===== src/rtl/hash_index_issue_stage_pkg.sv =====
// Shared opt encodings, default widths and the Fibonacci hash constant for the
// hash-index issue stage and its read-side siblings.
package hash_index_issue_stage_pkg;

    localparam int DEF_INDEX_WIDTH = 12;
    localparam int DEF_VALUE_WIDTH = 31;
    localparam int DEF_KEY_WIDTH   = 32;
    localparam int DEF_HAZ_DEPTH   = 8;

    localparam logic [31:0] DEF_HASH_MULT = 32'h9E3779B1;

    typedef enum logic [1:0] {
        OPT_READ  = 2'b00,
        OPT_WRITE = 2'b01,
        OPT_RSVD  = 2'b10,
        OPT_DEL   = 2'b11
    } opt_e;

    // Only writes and deletes change bank contents; the reserved code behaves as a read.
    function automatic logic is_mutating(input logic [1:0] opt);
        return (opt == OPT_WRITE) || (opt == OPT_DEL);
    endfunction

endpackage


===== src/rtl/hash_index_issue_stage_if.sv =====
// Request-side valid/ready link carrying key, value and opt into the issue stage.
interface hash_index_issue_stage_if
    import hash_index_issue_stage_pkg::*;
#(
    parameter int KEY_WIDTH   = DEF_KEY_WIDTH,
    parameter int VALUE_WIDTH = DEF_VALUE_WIDTH
);
    logic                   in_valid;
    logic                   in_ready;
    logic [KEY_WIDTH-1:0]   in_key;
    logic [VALUE_WIDTH-1:0] in_value;
    logic [1:0]             in_opt;

    modport master (
        output in_valid,
        output in_key,
        output in_value,
        output in_opt,
        input  in_ready
    );

    modport slave (
        input  in_valid,
        input  in_key,
        input  in_value,
        input  in_opt,
        output in_ready
    );

endinterface


===== src/rtl/hash_index_issue_stage_fib_hash_pipe.sv =====
// Two-register multiplicative hash pipe (H1 partial products, H2 index) with a
// hold input that freezes both registers while the consumer stalls.
module fib_hash_pipe
    import hash_index_issue_stage_pkg::*;
#(
    parameter int                   INDEX_WIDTH = DEF_INDEX_WIDTH,
    parameter int                   VALUE_WIDTH = DEF_VALUE_WIDTH,
    parameter int                   KEY_WIDTH   = DEF_KEY_WIDTH,
    parameter logic [KEY_WIDTH-1:0] HASH_MULT   = KEY_WIDTH'(DEF_HASH_MULT)
) (
    input  logic                   clk,
    input  logic                   reset,
    input  logic                   hold_i,
    input  logic                   valid_i,
    input  logic [KEY_WIDTH-1:0]   key_i,
    input  logic [VALUE_WIDTH-1:0] value_i,
    input  logic [1:0]             opt_i,
    output logic                   valid_o,
    output logic [INDEX_WIDTH-1:0] index_o,
    output logic [KEY_WIDTH-1:0]   key_o,
    output logic [VALUE_WIDTH-1:0] value_o,
    output logic [1:0]             opt_o
);

    logic                   h1_valid_q, h1_valid_d;
    logic [KEY_WIDTH-1:0]   h1_key_q,   h1_key_d;
    logic [VALUE_WIDTH-1:0] h1_value_q, h1_value_d;
    logic [1:0]             h1_opt_q,   h1_opt_d;
    logic [KEY_WIDTH-1:0]   h1_lo_q,    h1_lo_d;
    logic [KEY_WIDTH-1:0]   h1_hi_q,    h1_hi_d;

    logic                   h2_valid_q, h2_valid_d;
    logic [INDEX_WIDTH-1:0] h2_index_q, h2_index_d;
    logic [KEY_WIDTH-1:0]   h2_key_q,   h2_key_d;
    logic [VALUE_WIDTH-1:0] h2_value_q, h2_value_d;
    logic [1:0]             h2_opt_q,   h2_opt_d;

    logic [KEY_WIDTH-1:0]   key_lo_ext;
    logic [KEY_WIDTH-1:0]   key_hi_ext;
    logic [KEY_WIDTH-1:0]   product;

    // Splitting the key into 16-bit halves keeps each multiplier DSP-sized.
    assign key_lo_ext = {{(KEY_WIDTH-16){1'b0}}, key_i[15:0]};
    assign key_hi_ext = {16'b0, key_i[KEY_WIDTH-1:16]};
    assign product    = h1_lo_q + (h1_hi_q << 16);

    always_comb begin
        h1_valid_d = h1_valid_q;
        h1_key_d   = h1_key_q;
        h1_value_d = h1_value_q;
        h1_opt_d   = h1_opt_q;
        h1_lo_d    = h1_lo_q;
        h1_hi_d    = h1_hi_q;
        h2_valid_d = h2_valid_q;
        h2_index_d = h2_index_q;
        h2_key_d   = h2_key_q;
        h2_value_d = h2_value_q;
        h2_opt_d   = h2_opt_q;
        if (!hold_i) begin
            h1_valid_d = valid_i;
            h1_key_d   = key_i;
            h1_value_d = value_i;
            h1_opt_d   = opt_i;
            h1_lo_d    = key_lo_ext * HASH_MULT;
            h1_hi_d    = key_hi_ext * HASH_MULT;
            h2_valid_d = h1_valid_q;
            h2_index_d = product[KEY_WIDTH-1 -: INDEX_WIDTH];
            h2_key_d   = h1_key_q;
            h2_value_d = h1_value_q;
            h2_opt_d   = h1_opt_q;
        end
    end

    always_ff @(posedge clk) begin
        if (reset) begin
            h1_valid_q <= 1'b0;
            h2_valid_q <= 1'b0;
        end else begin
            h1_valid_q <= h1_valid_d;
            h2_valid_q <= h2_valid_d;
        end
        h1_key_q   <= h1_key_d;
        h1_value_q <= h1_value_d;
        h1_opt_q   <= h1_opt_d;
        h1_lo_q    <= h1_lo_d;
        h1_hi_q    <= h1_hi_d;
        h2_index_q <= h2_index_d;
        h2_key_q   <= h2_key_d;
        h2_value_q <= h2_value_d;
        h2_opt_q   <= h2_opt_d;
    end

    assign valid_o = h2_valid_q;
    assign index_o = h2_index_q;
    assign key_o   = h2_key_q;
    assign value_o = h2_value_q;
    assign opt_o   = h2_opt_q;

endmodule


===== src/rtl/hash_index_issue_stage.sv =====
// Hashes table requests, holds back any request whose index collides with a
// recent write/delete, and issues the survivors in order to the URAM stage.
module hash_index_issue_stage
    import hash_index_issue_stage_pkg::*;
#(
    parameter int                   INDEX_WIDTH = DEF_INDEX_WIDTH,
    parameter int                   VALUE_WIDTH = DEF_VALUE_WIDTH,
    parameter int                   KEY_WIDTH   = DEF_KEY_WIDTH,
    parameter logic [KEY_WIDTH-1:0] HASH_MULT   = KEY_WIDTH'(DEF_HASH_MULT),
    parameter int                   HAZ_DEPTH   = DEF_HAZ_DEPTH
) (
    input  logic                     clk,
    input  logic                     reset,
    hash_index_issue_stage_if.slave  req,
    output logic [INDEX_WIDTH-1:0]   index_out,
    output logic [KEY_WIDTH-1:0]     key_out,
    output logic [VALUE_WIDTH-1:0]   value_out,
    output logic [1:0]               opt_out,
    output logic                     en_out,
    output logic [15:0]              stall_count
);

    // A write occupies HAZ_DEPTH consecutive issue slots: its own plus the next
    // HAZ_DEPTH-1. The candidate's own slot is implicit, so only the HAZ_DEPTH-1
    // most recent issue slots (slot 0 being the output register) are compared.
    localparam int NWIN = HAZ_DEPTH - 1;

    logic                   h3_valid;
    logic [INDEX_WIDTH-1:0] h3_index;
    logic [KEY_WIDTH-1:0]   h3_key;
    logic [VALUE_WIDTH-1:0] h3_value;
    logic [1:0]             h3_opt;

    logic                   hazard;
    logic                   issue;

    logic [NWIN-1:0]                  win_valid;
    logic [NWIN-1:0][INDEX_WIDTH-1:0] win_index;
    logic [NWIN-1:0]                  win_match;
    logic [NWIN-1:1]                  win_valid_q;
    logic [INDEX_WIDTH-1:0]           win_index_q [1:NWIN-1];

    logic                   en_out_q,    en_out_d;
    logic [INDEX_WIDTH-1:0] index_out_q, index_out_d;
    logic [KEY_WIDTH-1:0]   key_out_q,   key_out_d;
    logic [VALUE_WIDTH-1:0] value_out_q, value_out_d;
    logic [1:0]             opt_out_q,   opt_out_d;
    logic [15:0]            stall_cnt_q, stall_cnt_d;

    fib_hash_pipe #(
        .INDEX_WIDTH (INDEX_WIDTH),
        .VALUE_WIDTH (VALUE_WIDTH),
        .KEY_WIDTH   (KEY_WIDTH),
        .HASH_MULT   (HASH_MULT)
    ) u_hash (
        .clk     (clk),
        .reset   (reset),
        .hold_i  (hazard),
        .valid_i (req.in_valid && req.in_ready),
        .key_i   (req.in_key),
        .value_i (req.in_value),
        .opt_i   (req.in_opt),
        .valid_o (h3_valid),
        .index_o (h3_index),
        .key_o   (h3_key),
        .value_o (h3_value),
        .opt_o   (h3_opt)
    );

    genvar gi;
    generate
        for (gi = 0; gi < NWIN; gi++) begin : g_win
            if (gi == 0) begin : g_head
                assign win_valid[gi] = en_out_q && is_mutating(opt_out_q);
                assign win_index[gi] = index_out_q;
            end else begin : g_tail
                assign win_valid[gi] = win_valid_q[gi];
                assign win_index[gi] = win_index_q[gi];
            end
            assign win_match[gi] = win_valid[gi] && (win_index[gi] == h3_index);
        end
    endgenerate

    assign hazard       = h3_valid && (|win_match);
    assign issue        = h3_valid && !hazard;
    assign req.in_ready = !hazard;

    // Stall cycles put no issue on the output, so an invalid slot shifts in.
    always_ff @(posedge clk) begin
        if (reset) begin
            win_valid_q <= '0;
        end else begin
            win_valid_q <= win_valid[NWIN-2:0];
        end
        for (int i = 1; i < NWIN; i++) begin
            win_index_q[i] <= win_index[i-1];
        end
    end

    always_comb begin
        en_out_d    = issue;
        index_out_d = index_out_q;
        key_out_d   = key_out_q;
        value_out_d = value_out_q;
        opt_out_d   = opt_out_q;
        stall_cnt_d = stall_cnt_q;
        if (issue) begin
            index_out_d = h3_index;
            key_out_d   = h3_key;
            value_out_d = h3_value;
            opt_out_d   = h3_opt;
        end
        if (hazard && (stall_cnt_q != 16'hFFFF)) begin
            stall_cnt_d = stall_cnt_q + 16'd1;
        end
    end

    always_ff @(posedge clk) begin
        if (reset) begin
            en_out_q    <= 1'b0;
            index_out_q <= '0;
            key_out_q   <= '0;
            value_out_q <= '0;
            opt_out_q   <= '0;
            stall_cnt_q <= '0;
        end else begin
            en_out_q    <= en_out_d;
            index_out_q <= index_out_d;
            key_out_q   <= key_out_d;
            value_out_q <= value_out_d;
            opt_out_q   <= opt_out_d;
            stall_cnt_q <= stall_cnt_d;
        end
    end

    assign en_out      = en_out_q;
    assign index_out   = index_out_q;
    assign key_out     = key_out_q;
    assign value_out   = value_out_q;
    assign opt_out     = opt_out_q;
    assign stall_count = stall_cnt_q;

endmodule

===== src/flat_wrapper.sv =====
// flat-port wrapper written by rule: the top's interface ports become plain ports
module hash_index_issue_stage_flat import hash_index_issue_stage_pkg::*;
#(
    parameter int                   INDEX_WIDTH = DEF_INDEX_WIDTH,
    parameter int                   VALUE_WIDTH = DEF_VALUE_WIDTH,
    parameter int                   KEY_WIDTH   = DEF_KEY_WIDTH,
    parameter logic [KEY_WIDTH-1:0] HASH_MULT   = KEY_WIDTH'(DEF_HASH_MULT),
    parameter int                   HAZ_DEPTH   = DEF_HAZ_DEPTH
)
  (clk, reset, index_out, key_out, value_out, opt_out, en_out, stall_count, req_in_valid, req_in_key, req_in_value, req_in_opt, req_in_ready);
  hash_index_issue_stage_if #(.KEY_WIDTH(KEY_WIDTH), .VALUE_WIDTH(VALUE_WIDTH)) req_i ();
  input  logic clk;
  input  logic reset;
  output logic [INDEX_WIDTH-1:0] index_out;
  output logic [KEY_WIDTH-1:0] key_out;
  output logic [VALUE_WIDTH-1:0] value_out;
  output logic [1:0] opt_out;
  output logic en_out;
  output logic [15:0] stall_count;
  input wire logic [$bits(req_i.in_valid)-1:0] req_in_valid;
  input wire logic [$bits(req_i.in_key)-1:0] req_in_key;
  input wire logic [$bits(req_i.in_value)-1:0] req_in_value;
  input wire logic [$bits(req_i.in_opt)-1:0] req_in_opt;
  output wire logic [$bits(req_i.in_ready)-1:0] req_in_ready;
  assign req_i.in_valid = req_in_valid;
  assign req_i.in_key = req_in_key;
  assign req_i.in_value = req_in_value;
  assign req_i.in_opt = req_in_opt;
  assign req_in_ready = req_i.in_ready;
  hash_index_issue_stage #(.INDEX_WIDTH(INDEX_WIDTH), .VALUE_WIDTH(VALUE_WIDTH), .KEY_WIDTH(KEY_WIDTH), .HASH_MULT(HASH_MULT), .HAZ_DEPTH(HAZ_DEPTH)) u_core (.clk(clk), .reset(reset), .req(req_i), .index_out(index_out), .key_out(key_out), .value_out(value_out), .opt_out(opt_out), .en_out(en_out), .stall_count(stall_count));
endmodule

===== config.mk =====
export PLATFORM = ihp-sg13g2
export DESIGN_NAME = hash_index_issue_stage_flat
export DESIGN_NICKNAME = d
export VERILOG_FILES = /design/src/rtl/hash_index_issue_stage_pkg.sv /design/src/rtl/hash_index_issue_stage_if.sv /design/src/rtl/hash_index_issue_stage_fib_hash_pipe.sv /design/src/rtl/hash_index_issue_stage.sv /design/src/flat_wrapper.sv
export SDC_FILE = /design/constraint.sdc
export NUM_CORES = 1
export LEC_CHECK = 0
export ABC_CLOCK_PERIOD_IN_PS = 6550
export BUFFER_PORTS_ARGS = -buffer_cell sg13g2_buf_2
export CAP_MARGIN = 20
export CORE_MARGIN = 17
export CORE_UTILIZATION = 33
export CTS_CLUSTER_DIAMETER = 60
export DETAILED_ROUTE_END_ITERATION = 6
export PLACE_DENSITY = 0.55
export SYNTH_ARGS = -nofsm -noshare
export SYNTH_HDL_FRONTEND = slang
export SYNTH_SLANG_ARGS = --single-unit

===== constraint.sdc =====
create_clock -name clk -period 6.55 [get_ports clk]
set_clock_uncertainty 0.05 [all_clocks]
set_input_delay 0.655 -clock clk [delete_from_list [all_inputs] [get_ports clk]]
set_output_delay 0.655 -clock clk [all_outputs]
set_load 0.01 [all_outputs]

==> results of run 1 <==
## cell usage after synthesis, types with 24 or more instances
cell type  instances
xnor2_1          395
dfrbpq_1         344
o21ai_1          279
nand2_1          272
buf_1            241
nor2_1           236
mux2_1           232
a21oi_1          215
nor2b_1          146
xor2_1            92
inv_1             82
nand3_1           77
nand2b_1          74
a22oi_1           69
a221oi_1          61
and2_1            61
nor3_1            59
or2_1             56
a21o_1            55
buf_2             50
nand4_1           42
nor4_1            30
buf_8             26
buf_4             24
## metrics by stage
step                      instances  utilization [%]
after floorplan                3651                -
after global placement         3688             35.1
after detailed placement       3688             35.1
after CTS                      3753             37.0
after global routing           3753             37.0
final                          3753             37.0
## where the power goes
group | total, mW | internal [mW] | switching (mW)
sequential | 3.33 | 3.21 | 0.114
clock | 1.94 | 1.29 | 0.643
combinational | 3.97 | 1.69 | 2.27
## final timing paths
kind | startpoint | end | slack, ns | cells after the start
setup / recovery | req_in_key[7] | u_core.u_hash.h1_lo_q[22] | 2.18 | 23
hold / removal | u_core.win_index_q[2][3] | u_core.win_index_q[2][15] | 0.15 | 0
setup reg to reg | u_core.u_hash.index_o[6] | u_core.u_hash.key_o[2] | 3.20 | 13
hold reg to reg | u_core.win_index_q[2][3] | u_core.win_index_q[2][15] | 0.15 | 0
## cell families (layout without fill, tap and decap cells)
kind of cell    count (synthesis)  in the layout  synth area share, %
flops                         344            344                 34.7
compound gates                685            685                 14.2
buf+inv                       429            531                 7.60
mux                           234            234                 8.83
simple gates                 1128           1128                 20.1
other cells                     1            344               0.0149
xor+xnor                      487            487                 14.6
## area by class of cell
| cell class | instances | area share, % |
|---|---|---|
| Sequential cell | 344 | 31.5 |
| Clock buffer | 58 | 4.91 |
| Timing Repair Buffer | 379 | 5.69 |
| Multi-Input combinational cell | 2534 | 52.3 |
| Clock inverter | 7 | 0.112 |
| Tie cell | 344 | 4.66 |
| Inverter | 87 | 0.901 |
## registers in the layout, indices dropped and copies added (netlist names), 16 cells and up
name / count
u_core.stall_count: 16
u_core.u_hash.value_o: 31
u_core.u_hash.h1_key_q: 32
u_core.u_hash.key_o: 32
u_core.win_index_q: 72
u_core.u_hash.h1_lo_q: 16
u_core.key_out: 32
u_core.value_out: 31
u_core.u_hash.h1_value_q: 31
## routing by layer
metal / track usage (%) / part of all wire (%) / vias to the layer above
Metal1: - / - / 11900
Metal2: 18.0 / 51 / 10200
Metal3: 12.5 / 45 / 536
Metal4: 0.194 / 4.0 / 6
Metal5: 0.0156 / 0.044 / -
==> flow_summary.json, run 1 <==
{
  "status": "completed",
  "cts_hold_buf": 0,
  "insertion_delay_ns": 0.29,
  "cp-start-kind": "input pin",
  "fmax_ghz": 0.229,
  "rsz0062_at_grt": "no",
  "netlist.area_leader.share_pct": 34.7,
  "yosys.area.top_type": "dfrbpq_1",
  "gr-total-overflow": 0,
  "p_leak_nw": 5930,
  "start_util_pct": 33.5,
  "io_pins": 163,
  "drive_gt1_share_pct": 6.63,
  "synth-main-ff-cell": "dfrbpq_1",
  "grt_pass1_wl_um": 157000,
  "final_cell_mix": "xnor2_1, dfrbpq_1, tiehi, o21ai_1, nand2_1",
  "yosys_warnings": 3,
  "ctsResizeCount": 0,
  "core.rowCount": 100,
  "drt_first_pass_iters": 5,
  "metal3_wirelength_um": 47300,
  "routedWlPerCell_um": 27.7,
  "antenna_found_initial": 0,
  "crit_buf_inv": 4,
  "drv_cap": 0,
  "grt_max_degree": 9,
  "route.metal4.wl_um": 4140,
  "placed_cell_area_um2": 50900,
  "dieHeight_um": 418,
  "hold_ws_ns": 0.149,
  "nWellTaps": 0,
  "post-route-period-util_pct": 66.8,
  "track_usage_pct": 7.55,
  "worstMarginPinSlew_ns": 0.554,
  "critPathTopFamily": "XOR/XNOR gates",
  "clk_path_buf_depth": 3,
  "fin_tns_setup_ns": 0,
  "syn_area_um2": 48600,
  "synth_area_leaders": "dfrbpq_1, xnor2_1, mux2_1",
  "final-hold-violation-count": 0,
  "n_fill_cell": 9413,
  "min_period_ns": 4.37,
  "critPathMaxStageDelay_ns": 0.30,
  "drc": 0,
  "fin_ws_ns": 2.18,
  "core_um2": 145000,
  "dp_slack_ns": 1.90,
  "dp_hpwl_um": 85900,
  "regArea_um2": 16900,
  "cp.arrival_ns": 4.48,
  "synth_cells": 3308,
  "vias": 22700,
  "num_antenna_cells": 0,
  "cp_max_fo": 8,
  "first_iter_violations": 1352,
  "critPathKind": "in2reg",
  "grt_pass1_vias": 22700,
  "synthDistinctLibCells": 41,
  "wl_metal2_um": 52700,
  "cts_buffers": 55,
  "worstPathCellList": "buf_2 > buf_1 > buf_1 > buf_1 > nand2_1 > nor2_1 > xnor2_1 > xnor2_1 > a21oi_1 > xnor2_1 > xnor2_1 > xnor2_1 > xnor2_1 > xnor2_1 > and2_1 > and2_1 > a221oi_1 > nand2b_1 > o21ai_1 > nand2_1 > a221oi_1 > xnor2_1 > mux2_1",
  "critPathSlowestCell": "xnor2_1",
  "syn_avg_cell_area_um2": 14.7,
  "totalWireLength_um": 104000,
  "slew_violations": 0,
  "dieArea_um2": 174000,
  "synth-seq-cells": 344,
  "postRouteAntennaNets": 0,
  "setup_viol": 0,
  "fin_nets": 3813,
  "h-tree-depth": 3,
  "critPathMostFrequentCell": "xnor2_1",
  "powerDensity_nw_per_um2": 172,
  "viasPerCell": 6.04,
  "cp-end-kind": "flip-flop",
  "clk_pin_slew_ns": 0.03,
  "final_area_um2": 53600,
  "relSlewSlack_pct": 77.9,
  "multi_input_area_um2": 28000,
  "final_common_cell": "xnor2_1",
  "clock-sinks": 344,
  "cts_tree": "built",
  "worstHoldPathType": "reg2reg",
  "place.gp.congestion": 0.476,
  "portBuffers": 162,
  "power_mw": 9.24,
  "area_growth_pct": 10.3,
  "seq_area_frac_synth_pct": 34.7,
  "chipWidth_um": 418,
  "ir_drop_mv": 15.6,
  "drv_fanout": 0,
  "post-cts-setup-buffers": 0,
  "cts_root_buf": "buf_16",
  "cp_data_required_time_ns": 6.65
}
Note: power is estimated with default switching activity, not from simulation.
==> run 2: changes to the inputs <==
- ABC_CLOCK_PERIOD_IN_PS: 6550 -> 4500
- clock period: 6.55 -> 4.5 ns (I/O delays scaled with it)
==> flow_summary.json, run 2 (same netlist as run 1, synthesis figures left out) <==
{
  "status": "completed",
  "core_um2": 145000,
  "portBuffers": 162,
  "track_usage_pct": 7.56,
  "area_growth_pct": 11.0,
  "ir_drop_mv": 8.19,
  "placed_cell_area_um2": 51200,
  "cp_max_fo": 8,
  "drv_cap": 0,
  "grt_max_degree": 9,
  "antenna_found_initial": 0,
  "critPathLaunch": "req_in_key[2]",
  "dp_slack_ns": 0.408,
  "hold_start": "u_core.win_index_q[2][13]",
  "gr-total-overflow": 0,
  "p_clk_share_pct": 21.3,
  "largest_reg_flops": 72,
  "fin_ws_ns": 0.612,
  "cts_tree": "built",
  "p_comb_share_pct": 42.8,
  "cts_root_buf": "buf_16",
  "first_iter_violations": 1307,
  "swShare_pct": 32.6,
  "dp_hpwl_um": 86200,
  "regToRegStartpoint": "u_core.u_hash.index_o[6]",
  "final-hold-violation-count": 0,
  "drv_fanout": 0,
  "cts_buffers": 55,
  "place.gp.congestion": 0.473,
  "p_int_mw": 9.09,
  "rsz0062_at_grt": "no",
  "relSlewSlack_pct": 72.1,
  "worstMarginPinSlew_ns": 0.699,
  "worstHoldPathType": "reg2reg",
  "nWellTaps": 0,
  "post-route-period-util_pct": 86.4,
  "cp_data_required_time_ns": 4.60,
  "power_mw": 13.5,
  "core.rowCount": 100,
  "p_seq_share_pct": 35.9,
  "clk_pin_slew_ns": 0.02,
  "fin_nets": 3852,
  "insertion_delay_ns": 0.28,
  "drive_gt1_share_pct": 6.88,
  "dieHeight_um": 418,
  "postRouteAntennaNets": 0,
  "critPathKind": "in2reg",
  "clk_path_buf_depth": 3,
  "fin_tns_setup_ns": 0,
  "setup_viol": 0,
  "grt_pass1_vias": 22500,
  "drt_first_pass_iters": 5,
  "clock-sinks": 344,
  "powerDensity_nw_per_um2": 250,
  "final_common_cell": "xnor2_1",
  "p_leak_nw": 5920,
  "drc": 0,
  "chipWidth_um": 418,
  "start_util_pct": 33.5,
  "post-cts-setup-buffers": 0,
  "vias": 22800,
  "final_cell_mix": "xnor2_1, dfrbpq_1, tiehi, o21ai_1, nand2_1",
  "viasPerCell": 6.02,
  "totalWireLength_um": 105000,
  "fmax_ghz": 0.257,
  "dieArea_um2": 174000,
  "h-tree-depth": 3,
  "cp-end-kind": "flip-flop",
  "num_antenna_cells": 0,
  "top_register": "u_core.win_index_q",
  "cp.arrival_ns": 3.99,
  "cts_hold_buf": 0,
  "n_fill_cell": 9357,
  "hold_ws_ns": 0.149,
  "cp-start-kind": "input pin",
  "ctsResizeCount": 0,
  "p_switching_mw": 4.40,
  "slew_violations": 0,
  "grt_pass1_wl_um": 156000,
  "final_area_um2": 53900,
  "routedWlPerCell_um": 27.6,
  "min_period_ns": 3.89,
  "io_pins": 163
}
run 2: cell count changes in the layout (fill, tap and decap cells not counted), moves of 3 or more:
cell	change
buf_1	+29
inv_2	+3
inv_4	-3
inv_1	-3
buf_2	+10
run 2: layout make-up:
cell class | instances | area, um2 | share of cell area (%)
clock inverter | 4 | 32.7 | 0.0606
clock buffer | 60 | 2700 | 5.01
sequential | 344 | 16900 | 31.3
multi-input combinational | 2534 | 28000 | 51.9
tie | 344 | 2500 | 4.63
inverter | 87 | 483 | 0.895
timing repair buffer | 418 | 3350 | 6.21
run 2: final timing paths:
path	endpoint	slack, ns	cells past startpoint
hold reg to reg	u_core.win_index_q[3][1]	0.15	0
hold / removal	u_core.win_index_q[3][1]	0.15	0
setup / recovery	u_core.u_hash.h1_lo_q[22]	0.61	21
setup reg to reg	u_core.stall_count[12]	1.48	11
run 2: power by group through the flow:
stage | logic [mW] | registers, mW | clock network [mW]
after floorplan | 4.83 | 4.78 | 0
after global placement | 5.74 | 4.87 | 0
after detailed placement | 5.78 | 4.88 | 0
after CTS | 5.80 | 4.85 | 2.92
after global routing | 6.48 | 4.88 | 3.02
final | 5.78 | 4.84 | 2.87
run 2: metal layers:
metal / wire length, um / track usage, % / up-vias / part of all wire (%)
Metal3: 48000 / 12.7 / 530 / 46
Metal5: 106 / 0.0274 / - / 0.10
Metal1: - / - / 12000 / -
Metal4: 3370 / 0.0359 / 4 / 3.2
Metal2: 53200 / 17.9 / 10300 / 51
run 2: critical path, cell delays in order:
cell	delay [ns]
buf_2	0.12
buf_1	0.16
buf_1	0.21
xnor2_1	0.25
xor2_1	0.20
xnor2_1	0.13
a21oi_1	0.25
xnor2_1	0.16
xnor2_1	0.31
xnor2_1	0.17
xnor2_1	0.27
xnor2_1	0.16
and2_1	0.13
and2_1	0.14
a221oi_1	0.11
nand2b_1	0.14
o21ai_1	0.13
nand2_1	0.07
a221oi_1	0.20
xnor2_1	0.13
mux2_1	0.11
run 2: through the flow:
step                      instances  util, %
after floorplan                3651        -
after global placement         3727     35.4
after detailed placement       3727     35.4
after CTS                      3791     37.2
after global routing           3791     37.2
final                          3791     37.2
==> run 3: changes to the inputs <==
- CORE_UTILIZATION: 33 -> 35
- PLACE_DENSITY: 0.55 -> 0.58
==> flow_summary.json, run 3 (same netlist as run 1, synthesis figures left out) <==
{
  "status": "completed",
  "core_um2": 138000,
  "cp_max_fo": 8,
  "track_usage_pct": 7.90,
  "relSlewSlack_pct": 78.6,
  "final-hold-violation-count": 0,
  "antenna_found_initial": 0,
  "cp.arrival_ns": 4.02,
  "finalNonFillerCells": 3788,
  "h-tree-depth": 3,
  "num_antenna_cells": 0,
  "critPathKind": "in2reg",
  "fin_nets": 3845,
  "dieArea_um2": 165000,
  "drive_gt1_share_pct": 6.84,
  "final_cell_mix": "xnor2_1, dfrbpq_1, tiehi, o21ai_1, nand2_1",
  "drv_cap": 0,
  "final_common_cell": "xnor2_1",
  "grt_max_degree": 9,
  "clk_pin_slew_ns": 0.02,
  "rsz0062_at_grt": "no",
  "routedWlPerCell_um": 27.1,
  "crit_buf_inv": 4,
  "portBuffers": 162,
  "cts_hold_buf": 0,
  "cp_data_required_time_ns": 4.61,
  "largest_reg_flops": 72,
  "ir_drop_mv": 21.4,
  "vias": 22700,
  "top_register": "u_core.win_index_q",
  "fin_tns_setup_ns": 0,
  "post-route-period-util_pct": 86.9,
  "wl_metal2_um": 53300,
  "cts_tree": "built",
  "grt_pass1_vias": 22500,
  "clk_path_buf_depth": 3,
  "cts_root_buf": "buf_16",
  "io_pins": 163,
  "drv_fanout": 0,
  "insertion_delay_ns": 0.28,
  "slew_violations": 0,
  "p_leak_nw": 5490,
  "start_util_pct": 35.2,
  "route.metal4.wl_um": 4250,
  "drc": 0,
  "grt_pass1_wl_um": 156000,
  "post-cts-setup-buffers": 0,
  "worstPathCellList": "buf_2 > buf_1 > buf_1 > nand2b_1 > a21oi_1 > buf_1 > nand2_1 > a22oi_1 > a21oi_1 > a21o_1 > xor2_1 > xnor2_1 > nand2_1 > a21oi_1 > o21ai_1 > a221oi_1 > o21ai_1 > a21o_1 > a21o_1 > nand2_1 > o21ai_1 > a221oi_1 > xnor2_1 > mux2_1",
  "min_period_ns": 3.91,
  "gr-total-overflow": 0,
  "drt_first_pass_iters": 5,
  "postRouteAntennaNets": 0,
  "clock-sinks": 344,
  "cp-end-kind": "flip-flop",
  "critPathSlowestCell": "a21oi_1",
  "cts_buffers": 55,
  "dp_hpwl_um": 85200,
  "worstMarginPinSlew_ns": 0.537,
  "place_inst": 3720,
  "worstHoldPathType": "reg2reg",
  "critPathMaxStageDelay_ns": 0.28,
  "nWellTaps": 0,
  "dieHeight_um": 406,
  "metal3_wirelength_um": 45200,
  "critPathTopFamily": "compound AO/OA/AOI/OAI gates",
  "first_iter_violations": 1352,
  "cp-start-kind": "input pin",
  "viasPerCell": 5.99,
  "totalWireLength_um": 103000,
  "area_growth_pct": 10.9,
  "core.rowCount": 98,
  "chipWidth_um": 406,
  "fmax_ghz": 0.256,
  "place.gp.congestion": 0.504,
  "setup_viol": 0,
  "ctsResizeCount": 0,
  "powerDensity_nw_per_um2": 249
}
==> run 3: worst paths after layout <==
kind | from | endpoint | slack [ns] | depth (start not counted)
setup / recovery | req_in_key[7] | u_core.u_hash.h1_lo_q[31] | 0.59 | 24
hold / removal | u_core.win_index_q[2][2] | u_core.win_index_q[2][14] | 0.16 | 0
setup reg to reg | u_core.u_hash.h1_key_q[16] | u_core.u_hash.index_o[10] | 1.73 | 20
hold reg to reg | u_core.win_index_q[2][2] | u_core.win_index_q[2][14] | 0.16 | 0
==> run 3: cell type report <==
| cell class | instances | area, um2 |
|---|---|---|
| fillers | 8794 | 84000 |
| multi-input cells | 2534 | 28000 |
| inverters | 87 | 483 |
| repair buffers | 411 | 3290 |
| flip-flops and latches | 344 | 16900 |
| clock inverters | 8 | 56.2 |
| tie cells | 344 | 2500 |
| clock buffers | 60 | 2660 |
==> run 3: report_power, final <==
part / switching (mW) / total [mW] / internal, mW
combinational: 3.25 / 5.73 / 2.47
sequential: 0.162 / 4.84 / 4.68
clock: 0.925 / 2.83 / 1.90
total: 4.34 / 13.4 / 9.05
==> run 3: worst reg2reg max path: cells and delay by family, from the launching register on <==
kind / cells / stage delay [ns]
xor+xnor: 1 / 0.09
simple gates: 5 / 0.60
mux: 1 / 0.10
flops: 1 / 0.22
compound gates: 13 / 1.58
==> run 3: metrics by stage <==
| step | hold WS [ns] | total power, mW | cell area, um2 | setup slack, ns | utilization [%] |
|---|---|---|---|---|---|
| final | 0.159 | 13.4 | 53800 | 0.589 | 39.1 |
| after floorplan | 0.151 | 9.62 | 51000 | 1.21 | - |
| after CTS | 0.152 | 13.5 | 53800 | 0.607 | 39.1 |
| after global placement | 0.152 | 10.5 | 51100 | 0.347 | 37.1 |
| after detailed placement | 0.153 | 10.6 | 51100 | 0.290 | 37.1 |
| after global routing | 0.155 | 14.3 | 53800 | 0.210 | 39.1 |
==> run 3: routing by layer <==
layer / track usage [%] / share of wire, %
Metal4: 0.119 / 4.1
Metal2: 19.4 / 52
Metal3: 12.7 / 44
Metal5: 0 / 0.043
